[src/rtl/mano_control_unit_if.sv]
// Control-unit side of the basic computer: datapath status in, register/bus/ALU strobes out.
// The master modport belongs to the control unit, the slave modport to the datapath.
interface mano_control_unit_if #(
    parameter int WIDTH   = 16,
    parameter int SC_BITS = 4
);
    logic               run;
    logic [WIDTH-1:0]   ir;
    logic               ac_zero;
    logic               ac_msb;
    logic               dr_zero;
    logic               e_flag;

    logic [2:0]         bus_sel;
    logic               mem_read;
    logic               mem_write;
    logic               ld_ar;
    logic               inc_ar;
    logic               clr_ar;
    logic               ld_pc;
    logic               inc_pc;
    logic               ld_dr;
    logic               inc_dr;
    logic               ld_ac;
    logic               inc_ac;
    logic               clr_ac;
    logic               ld_ir;
    logic               ld_tr;
    logic [2:0]         alu_op;
    logic               clr_e;
    logic               cme;
    logic               ld_e;
    logic [SC_BITS-1:0] sc;
    logic               halted;

    modport master (
        input  run, ir, ac_zero, ac_msb, dr_zero, e_flag,
        output bus_sel, mem_read, mem_write,
        output ld_ar, inc_ar, clr_ar, ld_pc, inc_pc, ld_dr, inc_dr,
        output ld_ac, inc_ac, clr_ac, ld_ir, ld_tr, alu_op,
        output clr_e, cme, ld_e, sc, halted
    );

    modport slave (
        output run, ir, ac_zero, ac_msb, dr_zero, e_flag,
        input  bus_sel, mem_read, mem_write,
        input  ld_ar, inc_ar, clr_ar, ld_pc, inc_pc, ld_dr, inc_dr,
        input  ld_ac, inc_ac, clr_ac, ld_ir, ld_tr, alu_op,
        input  clr_e, cme, ld_e, sc, halted
    );
endinterface

[src/rtl/mano_control_unit.sv]
// Timing and control sequencer for the basic computer: SC-driven fetch, decode,
// indirect, memory-reference and register-reference micro-operations.
module mano_control_unit #(
    parameter int WIDTH   = 16,
    parameter int SC_BITS = 4
) (
    input  logic                clk,
    input  logic                reset_cu,
    mano_control_unit_if.master cu
);

    typedef enum logic [2:0] {
        T0, T1, T2, T3, T4, T5, T6, T_WRAP
    } phase_t;

    localparam logic [2:0] BUS_NONE = 3'd0;
    localparam logic [2:0] BUS_AR   = 3'd1;
    localparam logic [2:0] BUS_PC   = 3'd2;
    localparam logic [2:0] BUS_DR   = 3'd3;
    localparam logic [2:0] BUS_AC   = 3'd4;
    localparam logic [2:0] BUS_IR   = 3'd5;
    localparam logic [2:0] BUS_MEM  = 3'd7;

    localparam logic [2:0] ALU_AND  = 3'd0;
    localparam logic [2:0] ALU_ADD  = 3'd1;
    localparam logic [2:0] ALU_DR   = 3'd2;
    localparam logic [2:0] ALU_CMA  = 3'd3;
    localparam logic [2:0] ALU_CIR  = 3'd4;
    localparam logic [2:0] ALU_CIL  = 3'd5;

    localparam logic [2:0] OP_AND   = 3'd0;
    localparam logic [2:0] OP_ADD   = 3'd1;
    localparam logic [2:0] OP_LDA   = 3'd2;
    localparam logic [2:0] OP_STA   = 3'd3;
    localparam logic [2:0] OP_BUN   = 3'd4;
    localparam logic [2:0] OP_BSA   = 3'd5;
    localparam logic [2:0] OP_ISZ   = 3'd6;
    localparam logic [2:0] OP_REG   = 3'd7;

    logic [SC_BITS-1:0] sc_q, sc_d;
    logic               halted_q, halted_d;
    logic               i_q, i_d;
    logic [2:0]         op_q, op_d;
    logic               sc_clr;
    logic               active;
    phase_t             phase;

    assign active    = reset_cu & cu.run & ~halted_q;
    assign cu.sc     = sc_q;
    assign cu.halted = halted_q;
    assign cu.ld_tr  = 1'b0;
    assign cu.clr_ar = 1'b0;

    // Any count above T6 is illegal and maps to a recovery phase that just clears SC.
    always_comb begin
        if (sc_q > SC_BITS'(6)) begin
            phase = T_WRAP;
        end else begin
            phase = phase_t'(sc_q[2:0]);
        end
    end

    always_ff @(posedge clk) begin
        if (!reset_cu) begin
            sc_q     <= '0;
            halted_q <= 1'b0;
            i_q      <= 1'b0;
            op_q     <= '0;
        end else begin
            sc_q     <= sc_d;
            halted_q <= halted_d;
            i_q      <= i_d;
            op_q     <= op_d;
        end
    end

    always_comb begin
        cu.bus_sel   = BUS_NONE;
        cu.mem_read  = 1'b0;
        cu.mem_write = 1'b0;
        cu.ld_ar     = 1'b0;
        cu.inc_ar    = 1'b0;
        cu.ld_pc     = 1'b0;
        cu.inc_pc    = 1'b0;
        cu.ld_dr     = 1'b0;
        cu.inc_dr    = 1'b0;
        cu.ld_ac     = 1'b0;
        cu.inc_ac    = 1'b0;
        cu.clr_ac    = 1'b0;
        cu.ld_ir     = 1'b0;
        cu.alu_op    = ALU_AND;
        cu.clr_e     = 1'b0;
        cu.cme       = 1'b0;
        cu.ld_e      = 1'b0;
        sc_d         = sc_q;
        halted_d     = halted_q;
        i_d          = i_q;
        op_d         = op_q;
        sc_clr       = 1'b0;

        if (active) begin
            case (phase)
                T0: begin
                    cu.bus_sel = BUS_PC;
                    cu.ld_ar   = 1'b1;
                end
                T1: begin
                    cu.bus_sel  = BUS_MEM;
                    cu.mem_read = 1'b1;
                    cu.ld_ir    = 1'b1;
                    cu.inc_pc   = 1'b1;
                end
                T2: begin
                    cu.bus_sel = BUS_IR;
                    cu.ld_ar   = 1'b1;
                    i_d        = cu.ir[WIDTH-1];
                    op_d       = cu.ir[WIDTH-2 -: 3];
                end
                T3: begin
                    if (op_q == OP_REG) begin
                        sc_clr = 1'b1;
                        // I=1 here is an I/O instruction, which this unit treats as a NOP.
                        if (!i_q) begin
                            cu.clr_e  = cu.ir[10];
                            cu.cme    = cu.ir[8];
                            cu.inc_pc = (cu.ir[4] & ~cu.ac_msb) | (cu.ir[3] & cu.ac_msb) |
                                        (cu.ir[2] & cu.ac_zero) | (cu.ir[1] & ~cu.e_flag);
                            if (cu.ir[11]) begin
                                cu.clr_ac = 1'b1;
                            end else if (cu.ir[9]) begin
                                cu.ld_ac  = 1'b1;
                                cu.alu_op = ALU_CMA;
                            end else if (cu.ir[7]) begin
                                cu.ld_ac  = 1'b1;
                                cu.alu_op = ALU_CIR;
                                cu.ld_e   = 1'b1;
                            end else if (cu.ir[6]) begin
                                cu.ld_ac  = 1'b1;
                                cu.alu_op = ALU_CIL;
                                cu.ld_e   = 1'b1;
                            end else if (cu.ir[5]) begin
                                cu.inc_ac = 1'b1;
                            end
                            if (cu.ir[0]) begin
                                halted_d = 1'b1;
                            end
                        end
                    end else if (i_q) begin
                        cu.bus_sel  = BUS_MEM;
                        cu.mem_read = 1'b1;
                        cu.ld_ar    = 1'b1;
                    end
                end
                T4: begin
                    case (op_q)
                        OP_AND, OP_ADD, OP_LDA, OP_ISZ: begin
                            cu.bus_sel  = BUS_MEM;
                            cu.mem_read = 1'b1;
                            cu.ld_dr    = 1'b1;
                        end
                        OP_STA: begin
                            cu.bus_sel   = BUS_AC;
                            cu.mem_write = 1'b1;
                            sc_clr       = 1'b1;
                        end
                        OP_BUN: begin
                            cu.bus_sel = BUS_AR;
                            cu.ld_pc   = 1'b1;
                            sc_clr     = 1'b1;
                        end
                        OP_BSA: begin
                            cu.bus_sel   = BUS_PC;
                            cu.mem_write = 1'b1;
                            cu.inc_ar    = 1'b1;
                        end
                        default: sc_clr = 1'b1;
                    endcase
                end
                T5: begin
                    case (op_q)
                        OP_AND: begin
                            cu.ld_ac  = 1'b1;
                            cu.alu_op = ALU_AND;
                            sc_clr    = 1'b1;
                        end
                        OP_ADD: begin
                            cu.ld_ac  = 1'b1;
                            cu.alu_op = ALU_ADD;
                            cu.ld_e   = 1'b1;
                            sc_clr    = 1'b1;
                        end
                        OP_LDA: begin
                            cu.ld_ac  = 1'b1;
                            cu.alu_op = ALU_DR;
                            sc_clr    = 1'b1;
                        end
                        OP_BSA: begin
                            cu.bus_sel = BUS_AR;
                            cu.ld_pc   = 1'b1;
                            sc_clr     = 1'b1;
                        end
                        OP_ISZ: begin
                            cu.inc_dr = 1'b1;
                        end
                        default: sc_clr = 1'b1;
                    endcase
                end
                T6: begin
                    sc_clr = 1'b1;
                    // dr_zero already reflects the T5 increment when it is sampled here.
                    if (op_q == OP_ISZ) begin
                        cu.bus_sel   = BUS_DR;
                        cu.mem_write = 1'b1;
                        cu.inc_pc    = cu.dr_zero;
                    end
                end
                default: sc_clr = 1'b1;
            endcase

            sc_d = sc_clr ? '0 : sc_q + SC_BITS'(1);
        end
    end

endmodule

[src/flat_wrapper.sv]
// flat-port wrapper written by rule: the top's interface ports become plain ports
module mano_control_unit_flat 
#(
    parameter int WIDTH   = 16,
    parameter int SC_BITS = 4
)
  (clk, reset_cu, cu_run, cu_ir, cu_ac_zero, cu_ac_msb, cu_dr_zero, cu_e_flag, cu_bus_sel, cu_mem_read, cu_mem_write, cu_ld_ar, cu_inc_ar, cu_clr_ar, cu_ld_pc, cu_inc_pc, cu_ld_dr, cu_inc_dr, cu_ld_ac, cu_inc_ac, cu_clr_ac, cu_ld_ir, cu_ld_tr, cu_alu_op, cu_clr_e, cu_cme, cu_ld_e, cu_sc, cu_halted);
  mano_control_unit_if #(.WIDTH(WIDTH), .SC_BITS(SC_BITS)) cu_i ();
  input  logic clk;
  input  logic reset_cu;
  input wire logic [$bits(cu_i.run)-1:0] cu_run;
  input wire logic [$bits(cu_i.ir)-1:0] cu_ir;
  input wire logic [$bits(cu_i.ac_zero)-1:0] cu_ac_zero;
  input wire logic [$bits(cu_i.ac_msb)-1:0] cu_ac_msb;
  input wire logic [$bits(cu_i.dr_zero)-1:0] cu_dr_zero;
  input wire logic [$bits(cu_i.e_flag)-1:0] cu_e_flag;
  output wire logic [$bits(cu_i.bus_sel)-1:0] cu_bus_sel;
  output wire logic [$bits(cu_i.mem_read)-1:0] cu_mem_read;
  output wire logic [$bits(cu_i.mem_write)-1:0] cu_mem_write;
  output wire logic [$bits(cu_i.ld_ar)-1:0] cu_ld_ar;
  output wire logic [$bits(cu_i.inc_ar)-1:0] cu_inc_ar;
  output wire logic [$bits(cu_i.clr_ar)-1:0] cu_clr_ar;
  output wire logic [$bits(cu_i.ld_pc)-1:0] cu_ld_pc;
  output wire logic [$bits(cu_i.inc_pc)-1:0] cu_inc_pc;
  output wire logic [$bits(cu_i.ld_dr)-1:0] cu_ld_dr;
  output wire logic [$bits(cu_i.inc_dr)-1:0] cu_inc_dr;
  output wire logic [$bits(cu_i.ld_ac)-1:0] cu_ld_ac;
  output wire logic [$bits(cu_i.inc_ac)-1:0] cu_inc_ac;
  output wire logic [$bits(cu_i.clr_ac)-1:0] cu_clr_ac;
  output wire logic [$bits(cu_i.ld_ir)-1:0] cu_ld_ir;
  output wire logic [$bits(cu_i.ld_tr)-1:0] cu_ld_tr;
  output wire logic [$bits(cu_i.alu_op)-1:0] cu_alu_op;
  output wire logic [$bits(cu_i.clr_e)-1:0] cu_clr_e;
  output wire logic [$bits(cu_i.cme)-1:0] cu_cme;
  output wire logic [$bits(cu_i.ld_e)-1:0] cu_ld_e;
  output wire logic [$bits(cu_i.sc)-1:0] cu_sc;
  output wire logic [$bits(cu_i.halted)-1:0] cu_halted;
  assign cu_i.run = cu_run;
  assign cu_i.ir = cu_ir;
  assign cu_i.ac_zero = cu_ac_zero;
  assign cu_i.ac_msb = cu_ac_msb;
  assign cu_i.dr_zero = cu_dr_zero;
  assign cu_i.e_flag = cu_e_flag;
  assign cu_bus_sel = cu_i.bus_sel;
  assign cu_mem_read = cu_i.mem_read;
  assign cu_mem_write = cu_i.mem_write;
  assign cu_ld_ar = cu_i.ld_ar;
  assign cu_inc_ar = cu_i.inc_ar;
  assign cu_clr_ar = cu_i.clr_ar;
  assign cu_ld_pc = cu_i.ld_pc;
  assign cu_inc_pc = cu_i.inc_pc;
  assign cu_ld_dr = cu_i.ld_dr;
  assign cu_inc_dr = cu_i.inc_dr;
  assign cu_ld_ac = cu_i.ld_ac;
  assign cu_inc_ac = cu_i.inc_ac;
  assign cu_clr_ac = cu_i.clr_ac;
  assign cu_ld_ir = cu_i.ld_ir;
  assign cu_ld_tr = cu_i.ld_tr;
  assign cu_alu_op = cu_i.alu_op;
  assign cu_clr_e = cu_i.clr_e;
  assign cu_cme = cu_i.cme;
  assign cu_ld_e = cu_i.ld_e;
  assign cu_sc = cu_i.sc;
  assign cu_halted = cu_i.halted;
  mano_control_unit #(.WIDTH(WIDTH), .SC_BITS(SC_BITS)) u_core (.clk(clk), .reset_cu(reset_cu), .cu(cu_i));
endmodule
[config.mk]
export PLATFORM = asap7
export DESIGN_NAME = mano_control_unit_flat
export DESIGN_NICKNAME = d
export VERILOG_FILES = /design/src/rtl/mano_control_unit_if.sv /design/src/rtl/mano_control_unit.sv /design/src/flat_wrapper.sv
export SDC_FILE = /design/constraint.sdc
export NUM_CORES = 1
export LEC_CHECK = 0
export BUFFER_PORTS_ARGS = -buffer_cell BUFx2_ASAP7_75t_R
export CORE_MARGIN = 1
export CORE_UTILIZATION = 53
export CORNER = WC
export CTS_CLUSTER_DIAMETER = 25
export DETAILED_ROUTE_END_ITERATION = 6
export PLACE_DENSITY = 0.87
export SETUP_SLACK_MARGIN = 2.0
export SYNTH_ARGS = -nofsm -noshare
export SYNTH_HDL_FRONTEND = slang
export SYNTH_SLANG_ARGS = --single-unit
export TNS_END_PERCENT = 1
[constraint.sdc]
# times in ps, capacitances in fF
create_clock -name clk -period 965 [get_ports clk]
set_input_delay 144.75 -clock clk [delete_from_list [all_inputs] [get_ports clk]]
set_output_delay 144.75 -clock clk [all_outputs]
set_load 1 [all_outputs]
# [Word-level counts from Yosys, hierarchy flattened]
# Index checks and enable logic that the tools add are counted.
[totals] ff_bits=9 elab_cells=131
[classes] n_addsub=1 order_cmp=1 eq_ne=13 n_mux=89 n_bitwise=13 reduce_logical=10
[ops] operator="$mux W1" n=64
[ops] operator="$mux W3" n=11
[ops] operator="$eq A3 B3 Y1 const B" n=7
[ops] operator="$pmux W3 S7" n=1
[ops] operator="$eq A3 B2 Y1 const B" n=4
[ops] operator="$pmux W3 S4" n=1
[ops] operator="$pmux W1 S2" n=5
[ops] operator="$and A1 B1 Y1" n=6
[ops] operator="$eq A3 B1 Y1 const B" n=2
[ops] operator="$logic_not A3 Y1" n=2
[ops] operator="$pmux W1 S3" n=2
[ops] operator="$pmux W3 S2" n=1
[ops] operator="$reduce_or A3 Y1" n=2
[ops] operator="$reduce_and A5 Y1" n=1
[ops] operator="$reduce_or A5 Y1" n=1
[ops] operator="$add A4 B1 Y4 const B" n=1
[ops] operator="$gt A4 B3 Y1 const B" n=1
[ops] operator="$mux W4" n=1
[ops] operator="$not A1 Y1" n=4
[ops] operator="$pmux W1 S4" n=1
[ops] operator="$pmux W2 S2" n=1
[ops] operator="$reduce_or A2 Y1" n=2
[ops] operator="$reduce_or A4 Y1" n=1
[ops] operator="$or A1 B1 Y1" n=3
[ops] operator="2 further kinds" n=2

# [Depth between registers and ports, before layout]
# Gate-level depths: netlist of the first run.
[depth] ltp_word=9 depth_mapped=7 ltp_nobuf=5

# [Worst setup path after synthesis of the first run]
# No wires, ideal clock.
[synth_timing] path_kind="input-to-output" from="input cu_ir[3]" to="output cu_inc_pc" arrival_ps=321.0 required_ps=820.2 path_slack_ps=499.3 path_stages=5 path_buffers=0 cell_sequence="AND2x2 > AO21x1 > AO221x1 > AO22x1 > OA21x2"
[synth_via] elab_chain_cells=8
[synth_lines] item="start: declaration" line_no="flat_wrapper.sv:12" rtl="input wire logic [$bits(cu_i.ir)-1:0] cu_ir;"
[synth_lines] item="$and A1 B1 Y1" line_no="mano_control_unit.sv:126" rtl="cu.inc_pc = (cu.ir[4] & ~cu.ac_msb) | (cu.ir[3] & cu.ac_msb) |"
[synth_lines] item="$or A1 B1 Y1 (2 in series)" line_no="mano_control_unit.sv:126"
[synth_lines] item="$or A1 B1 Y1" line_no="mano_control_unit.sv:127" rtl="(cu.ir[2] & cu.ac_zero) | (cu.ir[1] & ~cu.e_flag);"
[synth_lines] item="$mux W1" line_no="mano_control_unit.sv:123" rtl="if (!i_q) begin"
[synth_lines] item="$mux W1" line_no="mano_control_unit.sv:120" rtl="if (op_q == OP_REG) begin"
[synth_lines] item="$pmux W1 S3" line_no="mano_control_unit.sv:102" rtl="case (phase)"
[synth_lines] item="$mux W1" line_no="mano_control_unit.sv:101" rtl="if (active) begin"
[synth_lines] item="end: declaration" line_no="flat_wrapper.sv:24" rtl="output wire logic [$bits(cu_i.inc_pc)-1:0] cu_inc_pc;"
# No other way between the ends.

# [Worst setup path after layout of the first run]
[layout_timing] from="register u_core.sc_q[0] (netlist: u_core.cu.sc[0])" to="output cu_alu_op[1]"
[layout_via] elab_chain_cells=5
[layout_lines] item="start: declaration" line_no="mano_control_unit.sv:40" rtl="logic [SC_BITS-1:0] sc_q, sc_d;"
[layout_lines] item="start signal: assignment" line_no="mano_control_unit.sv:65" rtl="sc_q <= '0;"
[layout_lines] item="start signal: assignment" line_no="mano_control_unit.sv:70" rtl="sc_q <= sc_d;"
[layout_lines] item="$gt A4 B3 Y1" line_no="mano_control_unit.sv:56" rtl="if (sc_q > SC_BITS'(6)) begin"
[layout_lines] item="$mux W3 *" line_no="mano_control_unit.sv:56"
[layout_lines] item="$eq A3 B3 Y1 or $eq A3 B2 Y1 (tied branches)" line_no="mano_control_unit.sv:102"
[layout_lines] item="$pmux W3 S2 *" line_no="mano_control_unit.sv:102"
[layout_lines] item="$mux W3 *" line_no="mano_control_unit.sv:101"
[layout_lines] item="end: declaration" line_no="flat_wrapper.sv:32" rtl="output wire logic [$bits(cu_i.alu_op)-1:0] cu_alu_op;"
# Every way passes the cells marked *; elsewhere a longest branch is shown, timed or not.

==> qor.yml, run 1 <==
wl_per_cell_um: 1.56
p_sw_w: 0.00000864
setup_violations: 0
p_sw_frac: 0.331
vias: 1388
p_leak_nw: 272
clock_latency_ps: 54
track_usage: 0.0776
die_height_um: 7.32
routed-wl-m3_um: 158
critical_path.max_fanout: 15
fillers: 152
wl_m2_um: 114
drt_iter0_drc: 43
rr_startpoint: "u_core.cu.sc[0]"
vias_per_cell: 6.55
rsz0062_at_grt: "no"
die_w_um: 7.32
wl_m4_um: 39
fin_nets: 199
p_total_w: 0.0000261
hold_class: "flop to flop"
coreArea_um2: 27.1
grt_pass1_vias: 1332
synth_top_area_share: 0.155
grt_overflow: 0
p_clk_frac: 0.188
post-cts-setup-buffers: 0
cap_violations: 0
tns_ps: 0
worstHoldPathCells: 2
netlist_area_um2: 15.0
place_congestion: 0.504
grt_max_degree: 23
hold_viol: 0
worst_pin_slew_ps: 177
crit_required_ps: 820
final_cell_mix: "BUFx2, AND3x1, OA21x2, AND2x2, AO21x1"
hold_buffers: 0
critPathCaptureType: "output port"
synth.avg_cell_area_um2: 0.108
pwr-share-seq: 0.406
numCtsBuffers: 3
fmax_mhz: 1590
critPathKind: "flop to output port"
synth-seq-cells: 8
min_period_over_period: 0.653
firstDrtPassIters: 3
die_area_um2: 53.6
drive_gt1_frac: 0.580
final_common_cell: "BUFx2"
crit_chain: "NOR2x1, AND4x2, AND2x4, AO32x1, AND2x4, BUFx2"
start_util: 0.553
ys.warnings.count: 1
status: "finished clean"
arrival_ps: 485
clk_pin_slew_worst_paths_ps: 23
async_flop_share: 0
crit_path_frequent_cell: "AND2x4"
area_growth_pct: 20.1
cts_sinks: 8
n_antenna_cell: 0
grt_pass1_wl_um: 547
synth_cells: 139
placementRows: 19
hp-start: "u_core.cu.halted"
vdd_drop_max_uv: 982
cts_tree: "built"
root_buffer: "BUFx2"
finalWirelength_um: 330
synth.largest_area_cell: "DFFHQNx1"
htreeDepth: 1
slowest_stage: "DFFHQNx1"
max_slew_margin: 0.447
r2r_slack_ps: 545
drcViolationCount: 0
antenna_left: 0
hold_slack_ps: 125
seq_area_frac_synth: 0.155
num_io_pins: 51
synthFlopType: "DFFHQNx1"
critPathBufInv: 1
synth_top_cells_by_area: "DFFHQNx1, OA21x2, AND3x1, BUFx6f, AND2x2"
start_kind: "flop"
pwr-share-comb: 0.406
r2r_cells: 5
hpwl_um: 269
r2r-end: "u_core.cu.sc[0]"
cts_max_path_buffers: 2
layout_min_cycle_time_ps: 630
clock_skew_ps: 2.65
port_buffers: 47
synthDistinctLibCells: 29
placed_area_um2: 17.8
hold_end: "u_core.cu.sc[0]"
p_int_w: 0.0000172
drv_slew: 0
fin_area_um2: 18.0
critPathMaxStageDelay_ps: 151
cts_resized: 0
crit_family: "simple AND/OR/NAND/NOR gates"
pwr_density_cell_nw_per_um2: 1450
[final cells by class]
type                    instances  area (um2)  area share
multi-input cells              99        10.1       0.561
repair buffers                 47        3.43       0.190
flip-flops and latches          8        2.33       0.129
well taps                      38        1.11      0.0614
inverters                      14       0.700      0.0388
clock buffers                   3       0.219      0.0121
tie cells                       3       0.131     0.00728
[stage by stage]
| stage | cells | setup WS (ps) | utilization |
|---|---|---|---|
| global placement | 209 | 416 | 0.656 |
| detailed placement | 209 | 401 | 0.656 |
| global route | 212 | 317 | 0.664 |
| finish | 212 | 335 | 0.664 |
| CTS | 212 | 339 | 0.664 |
| floorplan | 141 | 499 | - |
[power groups by stage]
stage | Clock [W] | Sequential, W | Combinational [W]
after detailed placement | 0 | 0.0000108 | 0.0000106
after global placement | 0 | 0.0000108 | 0.0000104
after floorplan | 0 | 0.00000951 | 0.0000102
final | 0.00000490 | 0.0000106 | 0.0000106
after CTS | 0.00000497 | 0.0000106 | 0.0000106
after global routing | 0.00000519 | 0.0000107 | 0.0000112
[cell families after synthesis]
| kind of cell | count (synthesis) | synth area share |
|---|---|---|
| DFF | 8 | 0.155 |
| AOI/OAI and AO/OA | 40 | 0.280 |
| xor gates and xnor gates | 2 | 0.0214 |
| and+or+nand+nor | 57 | 0.373 |
| buffers and inverters | 31 | 0.168 |
| other | 1 | 0.00291 |
[flip-flops by register name (all words and copies together), names as in the netlist]
name,count
u_core.cu.halted,1
u_core.cu.sc,3
u_core.i_q,1
u_core.op_q,3
[worst register-to-register path, stage delays in order (launching register included)]
cell	delay, ps
DFFHQNx1	151
NOR2x1	73
NAND2x1	34
AO21x1	45
AND5x1	66
OA21x2	36
[layer usage]
layer  vias up  track usage  share of wire
M1         554            -              -
M2         701        0.172           0.35
M3         105        0.155           0.48
M4          28       0.0274           0.12
M5           0       0.0255          0.052
M6           0            0              0
M7           -            0              0
[how the worst max path moves through the flow]
stage	from	to	cells after the start
floorplan	cu_ir[3]	cu_inc_pc	5
global placement	u_core.cu.sc[0]	cu_alu_op[1]	6
detailed placement	u_core.cu.sc[0]	cu_alu_op[1]	6
CTS	u_core.cu.sc[0]	cu_alu_op[1]	6
global route	u_core.cu.sc[0]	cu_alu_op[1]	6
finish	u_core.cu.sc[0]	cu_alu_op[1]	6
[cells in the mapped netlist, drive strengths merged, types with 2 or more instances]
cell type and number:
AND3 20, BUF 17, OA21 17, AND2 14, INV 14, AO21 10, DFFHQN 8, OA211 7
AND4 6, NAND2 5, OR3 4, NOR2 3, AND5 2, AO32 2
No activity file was read; power rests on OpenSTA's default activity.
==> run 2: changes to the inputs <==
ABC_AREA = 1   (was default)
CORE_UTILIZATION = 45   (was 53)
PLACE_DENSITY = 0.77   (was 0.87)
clock period = 520 ps   (was 965 ps; I/O delays follow)
==> run 2 against run 1 <==
Against the previous run: wire length is 4.5% higher; combinational power is 19% higher; die area is 22% higher; sequential power is 48% higher; largest cell class unchanged.
==> qor.yml, run 2 <==
cts_tree: "built"
fin_nets: 217  # +9.0%
layout_min_cycle_time_ps: 495
hold_viol: 0  # unchanged
grt_max_degree: 11  # -52%
netlist_area_um2: 16.8  # +12%
place_congestion: 0.540  # +7.2%
grt_pass1_vias: 1371  # +2.9%
arrival_ps: 417  # -68 ps
drt_iter0_drc: 29  # -33%
setup_violations: 0  # unchanged
synth.largest_area_cell: "DFFHQNx1"
final_core_util: 0.577  # -0.0872
seq_area_frac_synth: 0.139  # -0.0161
post-cts-setup-buffers: 0  # unchanged
coreArea_um2: 35.9  # +32%
synth_top_cells_by_area: "DFFHQNx1, AOI21x1, NAND2x1, NOR2x1, NOR2x2"
die_w_um: 8.10  # +11%
numCtsBuffers: 3  # unchanged
final_cell_mix: "BUFx2, INVx1, AOI21x1, NAND2x1, NOR2x1"
r2r_slack_ps: 166  # -379 ps
rsz0062_at_grt: "no"
die_area_um2: 65.6  # +22%
p_sw_frac: 0.330  # -0.00127
crit_required_ps: 442  # -378 ps
r2r-end: "u_core.op_q[2]"
track_usage: 0.0678  # -0.00979
ys.warnings.count: 1  # unchanged
clock_skew_ps: 2.76  # +0.108 ps
final_common_cell: "BUFx2"
critical_path.max_fanout: 8  # -7
status: "finished clean"
clk_pin_slew_worst_paths_ps: 23  # about the same
hpwl_um: 305  # +14%
worstHoldPathCells: 3  # +1
pwr_density_cell_nw_per_um2: 1810  # +25%
wl_per_cell_um: 1.46  # -6.1%
r2r_cells: 6  # +1
finalWirelength_um: 345  # +4.5%
register_area_um2: 2.38  # +1.9%
critPathKind: "flop to output port"
n_antenna_cell: 0  # unchanged
drv_slew: 0  # unchanged
async_flop_share: 0  # unchanged
vdd_drop_max_uv: 469  # -52%
drive_gt1_frac: 0.479  # -0.101
placementRows: 22  # +3
drcViolationCount: 0  # unchanged
fmax_mhz: 2020
layout_setup_ws_ps: 24.6  # -310 ps
hp-start: "cu_ir[14]"
vias_per_cell: 5.73  # -12%
synthFlopType: "DFFHQNx1"
hold_end: "u_core.op_q[2]"
p_clk_frac: 0.245  # +0.057
grt_overflow: 0  # unchanged
synth_top_area_share: 0.139  # -0.0161
hold_buffers: 0  # unchanged
pwr-share-comb: 0.337  # -0.069
p_sw_w: 0.0000123  # +43%
tns_ps: 0  # unchanged
hold_class: "input port to flop"
worst_pin_slew_ps: 147  # -30.3 ps
max_slew_margin: 0.542  # +0.0946
cts_sinks: 8  # unchanged
crit_start: "u_core.cu.sc[2]"
area_growth_pct: 23.8
synth.top_cells.by_count: "AOI21x1, INVx1, NAND2x1, NOR2x1, DFFHQNx1"
min_period_over_period: 0.953
die_height_um: 8.10  # +11%
p_leak_nw: 284  # +4.3%
vias: 1353  # -2.5%
p_int_w: 0.0000248  # +44%
clock_latency_ps: 54  # about the same
htreeDepth: 1  # unchanged
synth_cells: 148  # +6.5%
synth.avg_cell_area_um2: 0.113  # +4.8%
cap_violations: 0  # unchanged
port_buffers: 47  # unchanged
rr_startpoint: "u_core.cu.halted"
root_buffer: "BUFx2"
critPathCaptureType: "output port"
fillers: 215  # +41%
synth-seq-cells: 8  # unchanged
start_util: 0.466  # -0.0868
grt_pass1_wl_um: 592  # +8.2%
num_io_pins: 51  # unchanged
firstDrtPassIters: 2  # -1
synthDistinctLibCells: 32  # +10%
pwr-share-seq: 0.419  # +0.013
start_kind: "flop"
antenna_left: 0  # unchanged
multi_input_area_um2: 12.0  # +19%
cts_max_path_buffers: 2  # unchanged
dp_slack_ps: 71.9  # -329 ps
## run 2: cell count changes after synthesis, sizes merged, moves of 9 or more
cell and change:
AOI21 +14, INV +9, NAND2 +14, OA21 -11, AND3 -13, NOR2 +16
## run 2: final cells by class
class                   instances  share of cell area
clock buffers                   3              0.0105
inverters                      23              0.0591
multi-input cells             107               0.579
flip-flops and latches          8               0.115
well taps                      44              0.0619
tie cells                       3             0.00633
repair buffers                 48               0.169
## run 2: worst max-delay path by stage
stage                    end  slack, ps
2_1_floorplan       cu_ld_ar        140
3_3_place_gp        cu_ld_ar         78
3_5_place_dp    cu_alu_op[0]         72
4_1_cts         cu_alu_op[0]          8
5_1_grt        cu_bus_sel[0]          5
6_report       cu_bus_sel[0]         25
## run 2: metrics by stage
stage / power, W / instance area (um2) / std cells / hold WS (ps)
finish: 0.0000374 / 20.7 / 236 / 56.3
detailed placement: 0.0000288 / 20.5 / 233 / 93.7
CTS: 0.0000377 / 20.7 / 236 / 55.8
floorplan: 0.0000255 / 16.8 / 150 / 86.9
global route: 0.0000391 / 20.7 / 236 / 54.1
global placement: 0.0000286 / 20.5 / 233 / 95.2
## run 2: layer usage
metal | vias to the layer above | wire, um | global-route usage
M1 | 564 | - | -
M3 | 77 | 159 | 0.138
M4 | 26 | 29 | 0.0243
M2 | 686 | 135 | 0.141
M7 | - | 0 | 0
M5 | 0 | 20 | 0.0282
M6 | 0 | 0 | 0
## run 2: cells by family (layout without fill, tap and decap cells)
group | count (synthesis) | count (layout) | synth area share
buf+inv | 32 | 74 | 0.142
compound gates | 40 | 40 | 0.277
flops | 8 | 8 | 0.139
simple gates | 67 | 67 | 0.440
other cells | 1 | 3 | 0.00261
## run 2: timing repair
action,4_1_cts,5_1_grt
setup endpoints to repair,0,9
gates resized for setup,0,3
hold endpoints to repair,0,0
## run 2: worst max-delay path: stages, from the launching register on
cell,delay (ps)
DFFHQNx1,137
NOR2x1,75
INVx1,43
NOR2x1,24
AOI211x1,28
AOI21x1,19
BUFx2,35
## run 2: power by group through the flow
stage | clock network (W) | logic [W] | registers, W
2_1_floorplan | 0 | 0.00000994 | 0.0000156
3_3_place_gp | 0 | 0.0000126 | 0.0000161
3_5_place_dp | 0 | 0.0000127 | 0.0000161
4_1_cts | 0.00000943 | 0.0000127 | 0.0000156
5_1_grt | 0.0000101 | 0.0000133 | 0.0000157
6_report | 0.00000916 | 0.0000126 | 0.0000157
==> run 3: changes to the inputs <==
CORE_UTILIZATION = 54   (was 45)
PLACE_DENSITY = 0.87   (was 0.77)
clock period = 623 ps   (was 520 ps; I/O delays follow)
==> run 3 against run 2 <==
Against the previous run: critical path depth grew 1; critical endpoint is now cu_ld_ar; non-clock buffer count shrank 1; clock-buffer cell count is the same; die area shrank 13%; critical path type unchanged; clock power shrank 17%; clock skew grew 0.13 ps; sequential power shrank 17%; setup slack gained 70 ps.
==> qor.yml, run 3 (synthesis gave the netlist of run 2 again) <==
status: "finished clean"
critPathMaxStageDelay_ps: 124  # -13 ps
num_io_pins: 51  # unchanged
clk_pin_slew_worst_paths_ps: 22  # about the same
grt_pass1_vias: 1387  # +1.2%
cts_tree: "built"
fillers: 165  # -23%
track_usage: 0.0779  # +0.0101
port_buffers: 47  # unchanged
htreeDepth: 1  # unchanged
pwr_density_cell_nw_per_um2: 1520  # -16%
hold_buffers: 0  # unchanged
fmax_mhz: 1890
rr_startpoint: "u_core.cu.halted"
n_antenna_cell: 0  # unchanged
crit_chain: "NOR2x2, NAND2x2, INVx1, AND3x4, AO21x1, AND2x4, BUFx2"
cts_sinks: 8  # unchanged
coreArea_um2: 29.7  # -17%
clock_latency_ps: 55  # about the same
layout_min_cycle_time_ps: 529
numCtsBuffers: 3  # unchanged
routed-wl-m3_um: 168  # +5.7%
min_period_over_period: 0.848
tns_ps: 0  # unchanged
critPathCaptureType: "output port"
hold_class: "input port to flop"
hold_viol: 0  # unchanged
final_cell_mix: "BUFx2, INVx1, AOI21x1, NAND2x1, NOR2x1"
drive_gt1_frac: 0.461  # -0.0184
area_growth_pct: 22.4
vias: 1329  # -1.8%
firstDrtPassIters: 3  # +1
place_congestion: 0.518  # -4.0%
worst_pin_slew_ps: 147  # +0.0344 ps
clock_skew_ps: 2.89  # +0.129 ps
grt_max_degree: 16  # +5
start_util: 0.563  # +0.0969
arrival_ps: 435  # +18 ps
slowest_stage: "DFFHQNx1"
die_height_um: 7.57  # -6.6%
placementRows: 20  # -9.1%
drt_iter0_drc: 18  # -38%
die_w_um: 7.57  # -6.6%
drv_slew: 0  # unchanged
antenna_left: 0  # unchanged
root_buffer: "BUFx2"
hpwl_um: 304  # -0.29%
post-cts-setup-buffers: 0  # unchanged
crit_required_ps: 530  # +88 ps
critical_path.max_fanout: 6  # -2
grt_pass1_wl_um: 595  # +0.51%
drcViolationCount: 0  # unchanged
placed_area_um2: 20.3  # -0.93%
start_kind: "flop"
cap_violations: 0  # unchanged
die_area_um2: 57.3  # -13%
wl_per_cell_um: 1.46  # -0.20%
vias_per_cell: 5.75  # +0.35%
crit_start: "u_core.cu.sc[0]"
wl_m2_um: 116  # -14%
fin_nets: 216  # -0.46%
grt_overflow: 0  # unchanged
finalWirelength_um: 337  # -2.3%
rsz0062_at_grt: "no"
max_slew_margin: 0.541  # about the same
setup_violations: 0  # unchanged
vdd_drop_max_uv: 667  # +42%
critPathKind: "flop to output port"
wl_m4_um: 33  # +14%
p_leak_nw: 281  # -1.0%
hp-start: "cu_ir[15]"
fin_area_um2: 20.5  # -1.1%
cts_max_path_buffers: 2  # unchanged
cts_resized: 0  # unchanged
final_common_cell: "BUFx2"
-- run 3: changes by cell type in the layout (fill, tap and decap cells not counted) --
cell      previous run  this run
BUFx2               51        50
DFFHQNx1             5         8
DFFHQNx2             3         0
-- run 3: layer usage --
metal | vias to the layer above | share of wire | global-route usage
M2 | 670 | 0.34 | 0.151
M7 | - | 0 | 0
M4 | 25 | 0.098 | 0.0271
M6 | 0 | 0 | 0
M5 | 0 | 0.053 | 0.0349
M3 | 72 | 0.50 | 0.166
M1 | 562 | - | -
-- run 3: metrics by stage --
step / hold slack, ps / util / std cells / setup slack [ps] / total power (W)
3_5_place_dp: 93.2 / 0.682 / 228 / 128 / 0.0000239
3_3_place_gp: 92.4 / 0.682 / 228 / 134 / 0.0000238
5_1_grt: 69.8 / 0.689 / 231 / 71.6 / 0.0000324
2_1_floorplan: 87.9 / - / 150 / 228 / 0.0000214
4_1_cts: 70.4 / 0.689 / 231 / 93.0 / 0.0000314
6_report: 71.8 / 0.689 / 231 / 94.5 / 0.0000311
-- run 3: path summary, 6_finish.rpt --
| check | slack [ps] | to | depth (start not counted) |
|---|---|---|---|
| max | 94 | cu_ld_ar | 7 |
| min | 72 | u_core.i_q | 3 |
| max reg2reg | 263 | u_core.cu.sc[1] | 6 |
| min reg2reg | 92 | u_core.i_q | 1 |
-- run 3: final cells by class --
| type | instances | area (um2) | share of cell area |
|---|---|---|---|
| clock buffer | 3 | 0.219 | 0.0107 |
| sequential | 8 | 2.33 | 0.114 |
| tap | 40 | 1.17 | 0.0569 |
| inverter | 23 | 1.22 | 0.0597 |
| tie | 3 | 0.131 | 0.00640 |
| multi-input combinational | 107 | 12.0 | 0.585 |
| timing repair buffer | 47 | 3.43 | 0.167 |
-- run 3: where the power goes --
part           switching, W  internal [W]
logic            0.00000580    0.00000444
clock network    0.00000378    0.00000381
registers       0.000000647     0.0000124
-- run 3: worst max-delay path, delay by kind of cell, from the launching register on --
| family | cells | cell delay [ps] |
|---|---|---|
| buffers and inverters | 2 | 56 |
| AOI/OAI and AO/OA | 1 | 37 |
| DFF | 1 | 124 |
| and+or+nand+nor | 4 | 162 |
